$ cat src/rtl/rot_pkg.sv
// rot_pkg: shared constants and request type for the immediate-rotator
// arbiter and its shifter.
//   IMM_W  - width of an immediate operand
//   ROT_W  - width of a rotate amount (only the low 3 bits take effect)
//   DATA_W - width of the zero-extended result
package rot_pkg;

  localparam int IMM_W  = 8;
  localparam int ROT_W  = 4;
  localparam int DATA_W = 32;

  typedef struct packed {
    logic [IMM_W-1:0] imm;
    logic [ROT_W-1:0] rot;
  } rot_req_t;

endpackage

$ cat src/rtl/BarrelShifterALU.sv
// BarrelShifterALU: combinational 8-bit rotate-right, zero-extended to 32 bits.
//   A   - 8-bit operand
//   Rot - rotate amount; amounts 8..15 alias 0..7
//   out - {24'b0, A rotated right by Rot mod 8}
module BarrelShifterALU
  import rot_pkg::*;
(
  input  logic [IMM_W-1:0]  A,
  input  logic [ROT_W-1:0]  Rot,
  output logic [DATA_W-1:0] out
);

  // Shifting a doubled copy right leaves the rotated byte in the low half.
  logic [2*IMM_W-1:0] doubled;

  assign doubled = {A, A} >> Rot[2:0];
  assign out     = {{(DATA_W-IMM_W){1'b0}}, doubled[IMM_W-1:0]};

endmodule

$ cat src/rtl/rot_imm_arbiter.sv
// rot_imm_arbiter: round-robin arbiter sharing one immediate rotator between
// NREQ requesters, with a single registered result stage.
//   clk, rst   - clock (rising edge) and asynchronous active-high reset
//   req_valid  - request pending, one bit per requester
//   req_imm    - 8-bit immediate per requester, [8i+7:8i]
//   req_rot    - 4-bit rotate amount per requester, [4i+3:4i]
//   req_ready  - one-hot-or-zero accept, combinational
//   res_valid  - result register holds a valid result
//   res_data   - rotated immediate, zero-extended
//   res_id     - requester index that produced res_data
//   res_ready  - consumer accepts the result
//   stall_cnt  - saturating count of cycles with res_valid && !res_ready
module rot_imm_arbiter
  import rot_pkg::*;
#(
  parameter int NREQ = 2,
  parameter int IDW  = (NREQ > 1) ? $clog2(NREQ) : 1,
  parameter int CNTW = 16
) (
  input  logic                   clk,
  input  logic                   rst,
  input  logic [NREQ-1:0]        req_valid,
  input  logic [NREQ*IMM_W-1:0]  req_imm,
  input  logic [NREQ*ROT_W-1:0]  req_rot,
  output logic [NREQ-1:0]        req_ready,
  output logic                   res_valid,
  output logic [DATA_W-1:0]      res_data,
  output logic [IDW-1:0]         res_id,
  input  logic                   res_ready,
  output logic [CNTW-1:0]        stall_cnt
);

  // Returns {found, index}: first valid requester scanning from ptr upward,
  // wrapping modulo NREQ. The loop runs backwards so the closest hit wins.
  function automatic logic [IDW:0] rr_pick(input logic [NREQ-1:0] valid,
                                           input logic [IDW-1:0]  ptr);
    logic [IDW:0] r;
    int           idx;
    r = '0;
    for (int k = NREQ - 1; k >= 0; k--) begin
      idx = (int'(ptr) + k) % NREQ;
      if (valid[idx]) r = {1'b1, IDW'(idx)};
    end
    return r;
  endfunction

  logic                res_valid_reg;
  logic [DATA_W-1:0]   res_data_reg;
  logic [IDW-1:0]      res_id_reg;
  logic [CNTW-1:0]     stall_cnt_reg;
  logic [IDW-1:0]      ptr_reg;

  rot_req_t            reqs [NREQ];
  logic [IDW:0]        pick;
  logic                found;
  logic [IDW-1:0]      gidx;
  logic [IDW-1:0]      ptr_next;
  logic                adv;
  logic                xfer;
  rot_req_t            sel_req;
  logic [DATA_W-1:0]   rot_out;

  generate
    for (genvar gi = 0; gi < NREQ; gi++) begin : g_req
      assign reqs[gi].imm = req_imm[gi*IMM_W +: IMM_W];
      assign reqs[gi].rot = req_rot[gi*ROT_W +: ROT_W];
      // Gated by rst so nothing is offered while reset is asserted.
      assign req_ready[gi] = !rst && xfer && (gidx == IDW'(gi));
    end
  endgenerate

  assign pick  = rr_pick(req_valid, ptr_reg);
  assign found = pick[IDW];
  assign gidx  = pick[IDW-1:0];

  // The result register can take new data when empty or being drained.
  assign adv  = !res_valid_reg || res_ready;
  assign xfer = adv && found;

  assign ptr_next = (gidx == IDW'(NREQ - 1)) ? '0 : gidx + IDW'(1);

  assign sel_req = reqs[gidx];

  BarrelShifterALU u_rot (
    .A   (sel_req.imm),
    .Rot (sel_req.rot),
    .out (rot_out)
  );

  always_ff @(posedge clk or posedge rst) begin
    if (rst) begin
      res_valid_reg <= 1'b0;
      res_data_reg  <= '0;
      res_id_reg    <= '0;
      stall_cnt_reg <= '0;
      ptr_reg       <= '0;
    end else begin
      if (xfer) begin
        res_valid_reg <= 1'b1;
        res_data_reg  <= rot_out;
        res_id_reg    <= gidx;
        ptr_reg       <= ptr_next;
      end else if (adv) begin
        // Drain: data and id keep their last values.
        res_valid_reg <= 1'b0;
      end
      if (res_valid_reg && !res_ready && (stall_cnt_reg != {CNTW{1'b1}})) begin
        stall_cnt_reg <= stall_cnt_reg + CNTW'(1);
      end
    end
  end

  assign res_valid = res_valid_reg;
  assign res_data  = res_data_reg;
  assign res_id    = res_id_reg;
  assign stall_cnt = stall_cnt_reg;

endmodule

$ cat config.mk
export PLATFORM = asap7
export DESIGN_NAME = rot_imm_arbiter
export DESIGN_NICKNAME = d
export VERILOG_FILES = /design/src/rtl/rot_pkg.sv /design/src/rtl/BarrelShifterALU.sv /design/src/rtl/rot_imm_arbiter.sv
export SDC_FILE = /design/constraint.sdc
export NUM_CORES = 1
export LEC_CHECK = 0
export ABC_AREA = 1
export BUFFER_PORTS_ARGS = -buffer_cell BUFx3_ASAP7_75t_R
export CAP_MARGIN = 20
export CORE_MARGIN = 2
export CORE_UTILIZATION = 50
export CORNER = BC
export CTS_CLUSTER_SIZE = 14
export DETAILED_ROUTE_END_ITERATION = 12
export HOLD_SLACK_MARGIN = 5.0
export MAX_ROUTING_LAYER = M5
export PLACE_DENSITY = 0.83
export SLEW_MARGIN = 20
export SYNTH_ARGS = -nofsm -noshare
export SYNTH_HDL_FRONTEND = slang
export SYNTH_SLANG_ARGS = --single-unit
export TNS_END_PERCENT = 100
$ cat constraint.sdc
# times in ps, capacitances in fF
create_clock -name clk -period 430 [get_ports clk]
set_input_delay 64.5 -clock clk [delete_from_list [all_inputs] [get_ports clk]]
set_output_delay 64.5 -clock clk [all_outputs]
set_load 10 [all_outputs]
* After elaboration in Yosys (flattened, before gate mapping)
Cells that the tools add are included.
** Storage, ports and cells
- Flip-flop bits (word level) :: 27
- Bits of input ports :: 29
- Output and inout port bits :: 52
** Operators by class
- Add/sub/neg operators :: 3
- Magnitude comparators :: 3
- Equality and inequality tests :: 1
- Shift operators :: 1
- Multiplexer cells :: 13
- Bitwise gates (word level) :: 3
- Reductions and logical operators :: 11
** Operators with widths (number)
- two-way mux 12 bit :: 3
- adder 16 x 1 -> 16 bit, second input constant :: 1
- != test 16 bit, second input constant :: 1
- right shift 16 x 3 -> 8 bit :: 1
- two-way mux 1 bit :: 8
- logical AND 1 bit :: 6
- two-way mux 2 bit :: 2
- zero test 1 bit :: 3
- less-than comparator 2 x 3 -> 1 bit, second input constant :: 1
- adder 1 bit, second input constant :: 2
- >= comparator 2 bit, second input constant :: 1
- less-than comparator 1 x 2 -> 1 bit, second input constant :: 1
- NOT 1 -> 2 bit :: 1
- nonzero test 2 bit :: 1
- AND 1 bit, first input constant :: 1
- logical OR 1 bit :: 1
- NOT 1 bit :: 1

* Depth between registers and ports, before layout
Gate-level depths: netlist (run 1).
- Depth in word-level cells :: 12
- Gate-level depth with buffers :: 10

* By module
From an unflattened synthesis (run 1), not the netlist that was laid out.
** Second synthesis, totals
- Cells, all modules :: 388
- Area total of the unflattened synthesis :: 50.243 sq um
** By module, submodules not included
- rot_imm_arbiter :: instances 1, cells each 301, area each 40.576 sq um, sequential area each 19.333 sq um
- BarrelShifterALU :: instances 1, cells each 87, area each 9.667 sq um, sequential area each 0.000 sq um

* Worst setup path after synthesis (run 1)
OpenSTA, ideal clock, no wires.
- Path type :: input to output
- Start :: in req_valid[1]
- End :: out req_ready[0]
- Arrival :: 200.8 ps
- Required time :: 365.5 ps
- Slack :: 164.7 ps
- Cell stages on the path :: 6
- Path buffers :: 2
- Cells stage by stage :: BUFx3 INVx2 BUFx6f AO21x1 INVx2 AND3x1
** On the way
- Cells in the longest elaborated chain, start to end :: 8
** RTL lines
- start, declared :: line rot_imm_arbiter.sv:22 : input logic [NREQ-1:0] req_valid,
- two-way mux 1 bit (implied by the code) (3 in series) :: line rot_imm_arbiter.sv:42 : if (valid[idx]) r = {1'b1, IDW'(idx)};
- two-way mux 2 bit :: line rot_imm_arbiter.sv:42
- two-way mux 2 bit * :: line rot_imm_arbiter.sv:42
- logical AND 1 bit :: line rot_imm_arbiter.sv:78 : assign xfer = adv && found;
- logical AND 1 bit :: line rot_imm_arbiter.sv:68 : assign req_ready[gi] = !rst && xfer && (gidx == IDW'(gi));
- logical AND 1 bit * :: line rot_imm_arbiter.sv:68
- end, declared :: line rot_imm_arbiter.sv:25 : output logic [NREQ-1:0] req_ready,
Mark *: on every way between the ends. The rest lies on a longest branch, timed or not. The select of a mux whose other input is x is not followed.

* Worst setup path after layout (run 1)
Same ends and word-level chain as after synthesis.

==> metrics.csv, run 1 <==
metric;value;unit
hold_viol;0;
cellPowerDensity;12000;nW/um2
cts_max_level;1;
dp_cells;435;
dpl_cell_area;41.5;um2
cap_violations;0;
wire_per_inst;1.45;um
io_buffers;54;
finalCritPeriodShare;77.3;%
r2r_cells;7;
largest_reg_flops;16;
grt_max_degree;30;
post_layout_nonfiller_instances;439;
crit_slowest_cell;AO21x1;
crit_start;req_valid[1];
critPathTopFamily;buffers and inverters;
dp_slack;96.8;ps
num_rows;30;
nets;409;
peakVddDrop;3.39;mV
antenna_cells;0;
cp_num_buf_inv;4;
die_x;12.4;um
clk_pin_slew;34;ps
required;366;ps
cp-endpoint;req_ready[0];
crit_chain;BUFx3 -> INVx2 -> AO21x1 -> INVx2 -> AND3x1 -> BUFx3;
area_growth;17.1;%
final_core_util;61.6;%
dr.first_iter.drc_count;31;
cts_root_buf;BUFx2;
final_cell_area;41.8;um2
synth_area_per_cell;0.118;um2
drt_pass1_iterations;3;
antenna_left;0;
cts_max_path_buffers;2;
synth.distinct_cells;28;
ys_seq_area_share;28.7;%
finalPower;0.502;mW
start_kind;primary input;
fin_crit;332;ps
leakage;21.8;nW
ys_ff_latch;27;
dp_hpwl;572;um
worstHoldPathType;in2async;
cpPeakStageDelay;56;ps
fin_skew;4.89;ps
grt_pass1_vias;2232;
numClockSinks;27;
core_area;67.8;um2
start_util;52.6;%
synth_cells;303;
maxSlewViolCount;0;
rsz0062_at_grt;no;
die-area;155;um2
cts_buffers;3;
place_congestion;0.583;
cts_tree;built;
multi_input_area;19.8;um2
die_h;12.4;um
r2r-end;stall_cnt[9];
vias_per_cell;5.43;
cts_setup_buffers;0;
cts-resized-gates;0;
status;finished, final reports clean;
setup_violations;0;
worstMarginPinSlew;136;ps
ios;81;
grt_usage;6.55;%
grt_overflow;0;
worstPathArrival;268;ps
yosys_warnings;1;
relSlewSlack;57.4;%
insertion_delay;40;ps
drive_gt1_share;25.3;%
syn-cell-area;35.7;um2
cp-end-kind;output port;
whs;39.8;ps
fillers;388;
postRouteWirelength;636;um
grt_pass1_wl;1020;um
hold_buffers;0;
vias;2382;
fin_tns_setup;0;ps
seq_area;10.2;um2
critical_path_cell_count;6;
worst_slack;97.7;ps
r2r_slack;182;ps
path_class;in2out;
drcViolationCount;0;
max_freq;3.01;GHz
cp_max_fo;14;
reg2reg_from;stall_cnt[1];
[cell usage in the layout (no fill, tap or decap), drive strengths merged]
master	count
XOR2	10
NOR2	27
OA21	1
OAI21	30
DFFASRHQN	27
INV	57
TIELO	24
AO21	7
AND2	13
BUF	58
AND3	10
NAND3	10
AOI21	21
AOI22	1
OR4	2
TIEHI	27
NAND2	54
[worst min path at each step]
stage	to	slack, ps	cells after the start
6_report	stall_cnt[1]	40	3
5_1_grt	stall_cnt[2]	42	1
4_1_cts	stall_cnt[2]	41	1
3_5_place_dp	stall_cnt[2]	41	1
3_3_place_gp	stall_cnt[2]	41	1
2_1_floorplan	stall_cnt[2]	40	1
[layout make-up]
| type | instances | share of cell area [%] |
|---|---|---|
| Clock buffer | 3 | 0.524 |
| Clock inverter | 1 | 0.209 |
| Inverter | 56 | 6.28 |
| Tap cell | 60 | 4.19 |
| Multi-Input combinational cell | 186 | 47.4 |
| Sequential cell | 27 | 24.5 |
| Timing Repair Buffer | 55 | 11.5 |
| Tie cell | 51 | 5.34 |
[synthesized netlist by cell type, drive strengths merged]
library cell  instances  area, um2
INV                  56       2.62
NAND2                54       5.02
BUF                  32       2.90
OAI21                30       3.50
DFFASRHQN            27       10.2
NOR2                 27       2.36
AOI21                21       2.45
AND2                 13       1.20
AND3                 10       1.01
NAND3                10       1.60
XOR2                 10       1.62
AO21                  7      0.612
OR4                   2      0.204
AOI22                 1      0.146
OA21                  1      0.102
TIEHI                 1     0.0437
TIELO                 1     0.0437
[tightest hold or removal path: cells and delay by family]
| family | cells | cell delay, ps |
|---|---|---|
| buffers and inverters | 3 | 43 |
[kinds of logic (layout without fill, tap and decap cells)]
family	Yosys count	in the layout	synth area share, %
buffers and inverters	88	115	15.5
and+or+nand+nor	116	116	31.9
other	2	51	0.245
xor gates and xnor gates	10	10	4.54
DFF	27	27	28.7
AOI/OAI and AO/OA	60	60	19.1
[power by group]
| group | internal [mW] | leakage (nW) | total [mW] | switching, mW |
|---|---|---|---|---|
| combinational | 0.102 | 18.5 | 0.322 | 0.220 |
| sequential | 0.118 | 3.10 | 0.138 | 0.0200 |
| clock | 0.0113 | 0.196 | 0.0420 | 0.0307 |
[per-layer routing]
| metal | vias to the layer above | wire length (um) | track usage [%] |
|---|---|---|---|
| M7 | - | 0 | - |
| M6 | 0 | 0 | - |
| M5 | 0 | 35 | 1.96 |
| M4 | 38 | 68 | 1.78 |
| M3 | 131 | 288 | 9.72 |
| M2 | 1211 | 244 | 11.1 |
| M1 | 1002 | - | - |
No activity file was read; power rests on OpenSTA's default activity.
==> inputs of run 2 (changes only) <==
==> constraint.sdc (replaced) <==
# times in ps, capacitances in fF
create_clock -name clk -period 320 [get_ports clk]
set_input_delay 48 -clock clk [delete_from_list [all_inputs] [get_ports clk]]
set_output_delay 48 -clock clk [all_outputs]
set_load 10 [all_outputs]
==> metrics.csv, run 2 (synthesis results as in run 1) <==
metric;value;unit;change
setup_violations;0;;unchanged
final_cell_area;41.9;um2;+0.38%
max_freq;3.80;GHz;
status;finished, final reports clean;;
grt_usage;6.86;%;+0.31 points
path_class;reg2out;;
num_rows;30;;unchanged
start_util;52.6;%;unchanged
numClockSinks;27;;unchanged
dr.first_iter.drc_count;33;;+6.5%
drt_pass1_iterations;2;;-1
place_congestion;0.583;;about the same
antenna_left;0;;unchanged
clk_pin_slew;38;ps;+4 ps
required;272;ps;-93 ps
reg2reg_from;stall_cnt[1];;
grt_overflow;0;;unchanged
cap_violations;0;;unchanged
cp_max_fo;13;;-1
insertion_delay;40;ps;about the same
cts_buffers;3;;unchanged
dpl_cell_area;41.6;um2;+0.21%
cp_common_cell;NAND2x2;;
worstMarginPinSlew;134;ps;-2.57 ps
crit_start;ptr_reg;;
wire_per_inst;1.48;um;+2.2%
cts_root_buf;BUFx2;;
area_growth;17.6;%;
nets;411;;+0.49%
dp_hpwl;590;um;+3.1%
rsz0062_at_grt;no;;
grt_pass1_vias;2320;;+3.9%
cp-end-kind;output port;;
final_cell_mix;BUFx3 (56), INVx1 (49), NAND2x1 (49), OAI21x1 (30);;
cellPowerDensity;16100;nW/um2;+34%
cts_max_path_buffers;2;;unchanged
fin_skew;5.98;ps;+1.09 ps
vias;2398;;+0.67%
crit_slowest_cell;DFFASRHQNx1;;
die_x;12.4;um;unchanged
io_buffers;54;;unchanged
final_common_cell;BUFx3;;
largest_reg_flops;16;;unchanged
ios;81;;unchanged
peakVddDrop;4.64;mV;+37%
drive_gt1_share;25.7;%;+0.39 points
whs;13.0;ps;-26.8 ps
cts_max_level;1;;unchanged
fin_tns_setup;0;ps;unchanged
cpPeakStageDelay;59;ps;+3 ps
vias_per_cell;5.44;;+0.22%
cts_setup_buffers;0;;unchanged
worstHoldPathType;in2async;;
fin_crit;263;ps;
critPathTopFamily;simple AND/OR/NAND/NOR gates;;
postRouteWirelength;653;um;+2.7%
cts_tree;built;;
grt_pass1_wl;1070;um;+5.0%
hold_viol;0;;unchanged
finalPower;0.675;mW;+35%
die_h;12.4;um;unchanged
drcViolationCount;0;;unchanged
worstPathArrival;215;ps;-53 ps
core_area;67.8;um2;unchanged
finalCritPeriodShare;82.1;%;
antenna_cells;0;;unchanged
grt_max_degree;27;;-10%
die-area;155;um2;unchanged
maxSlewViolCount;0;;unchanged
start_kind;flop;;
relSlewSlack;58.2;%;+0.80 points
leakage;22.0;nW;+0.50%
fillers;386;;-0.52%
cp_num_buf_inv;1;;-3
crit_chain;NAND2x2 -> NAND2x2 -> NOR2x1 -> AND2x2 -> BUFx3;;
-- run 2: cell count changes in the layout (fill, tap and decap cells not counted) --
cell	delta
BUFx2	+1
BUFx3	+1
-- run 2: worst paths after layout --
path,to,slack (ps),cells past startpoint
worst min-delay path,res_id,13,3
worst min register to register,stall_cnt[2],41,1
min in group clk,res_valid,32,4
worst max register to register,stall_cnt[9],74,7
max in group asynchronous,res_data[4],252,4
worst max-delay path,req_ready[1],57,5
-- run 2: timing repair --
item                      CTS  global route
hold endpoints to repair    1             0
hold buffers                1             0
gates resized for setup     0             0
-- run 2: stage by stage --
stage          cells  worst slack [ps]  utilization (%)
2_1_floorplan    352              87.7                -
3_3_place_gp     436              61.9             61.3
3_5_place_dp     436              61.2             61.3
4_1_cts          441              57.6             61.8
5_1_grt          441              48.5             61.8
6_report         441              57.2             61.8
-- run 2: layout make-up --
type | count | area [um2] | area share [%]
clock inverter | 1 | 0.0875 | 0.209
tie | 51 | 2.23 | 5.32
tap | 60 | 1.75 | 4.17
timing repair buffer | 57 | 4.97 | 11.9
sequential | 27 | 10.2 | 24.4
clock buffer | 3 | 0.219 | 0.522
inverter | 56 | 2.62 | 6.26
multi-input combinational | 186 | 19.8 | 47.3
-- run 2: worst reg2reg max path: cells and delay by family (launching register included) --
kind                      cells  stage delay [ps]
AOI/OAI and AO/OA             1               36
xor gates and xnor gates      1               27
buffers and inverters         1               27
DFF                           1               56
and+or+nand+nor               4               90
-- run 2: power by group --
group          internal, mW  switching (mW)
sequential            0.158          0.0272
clock                0.0152          0.0409
combinational         0.137           0.297
-- run 2: layer usage --
metal	wire length [um]	GRT usage [%]	vias to the layer above
M5	36	2.09	0
M3	296	10.0	118
M2	256	11.9	1237
M1	-	-	1006
M6	0	-	0
M4	63	1.65	37
M7	0	-	-
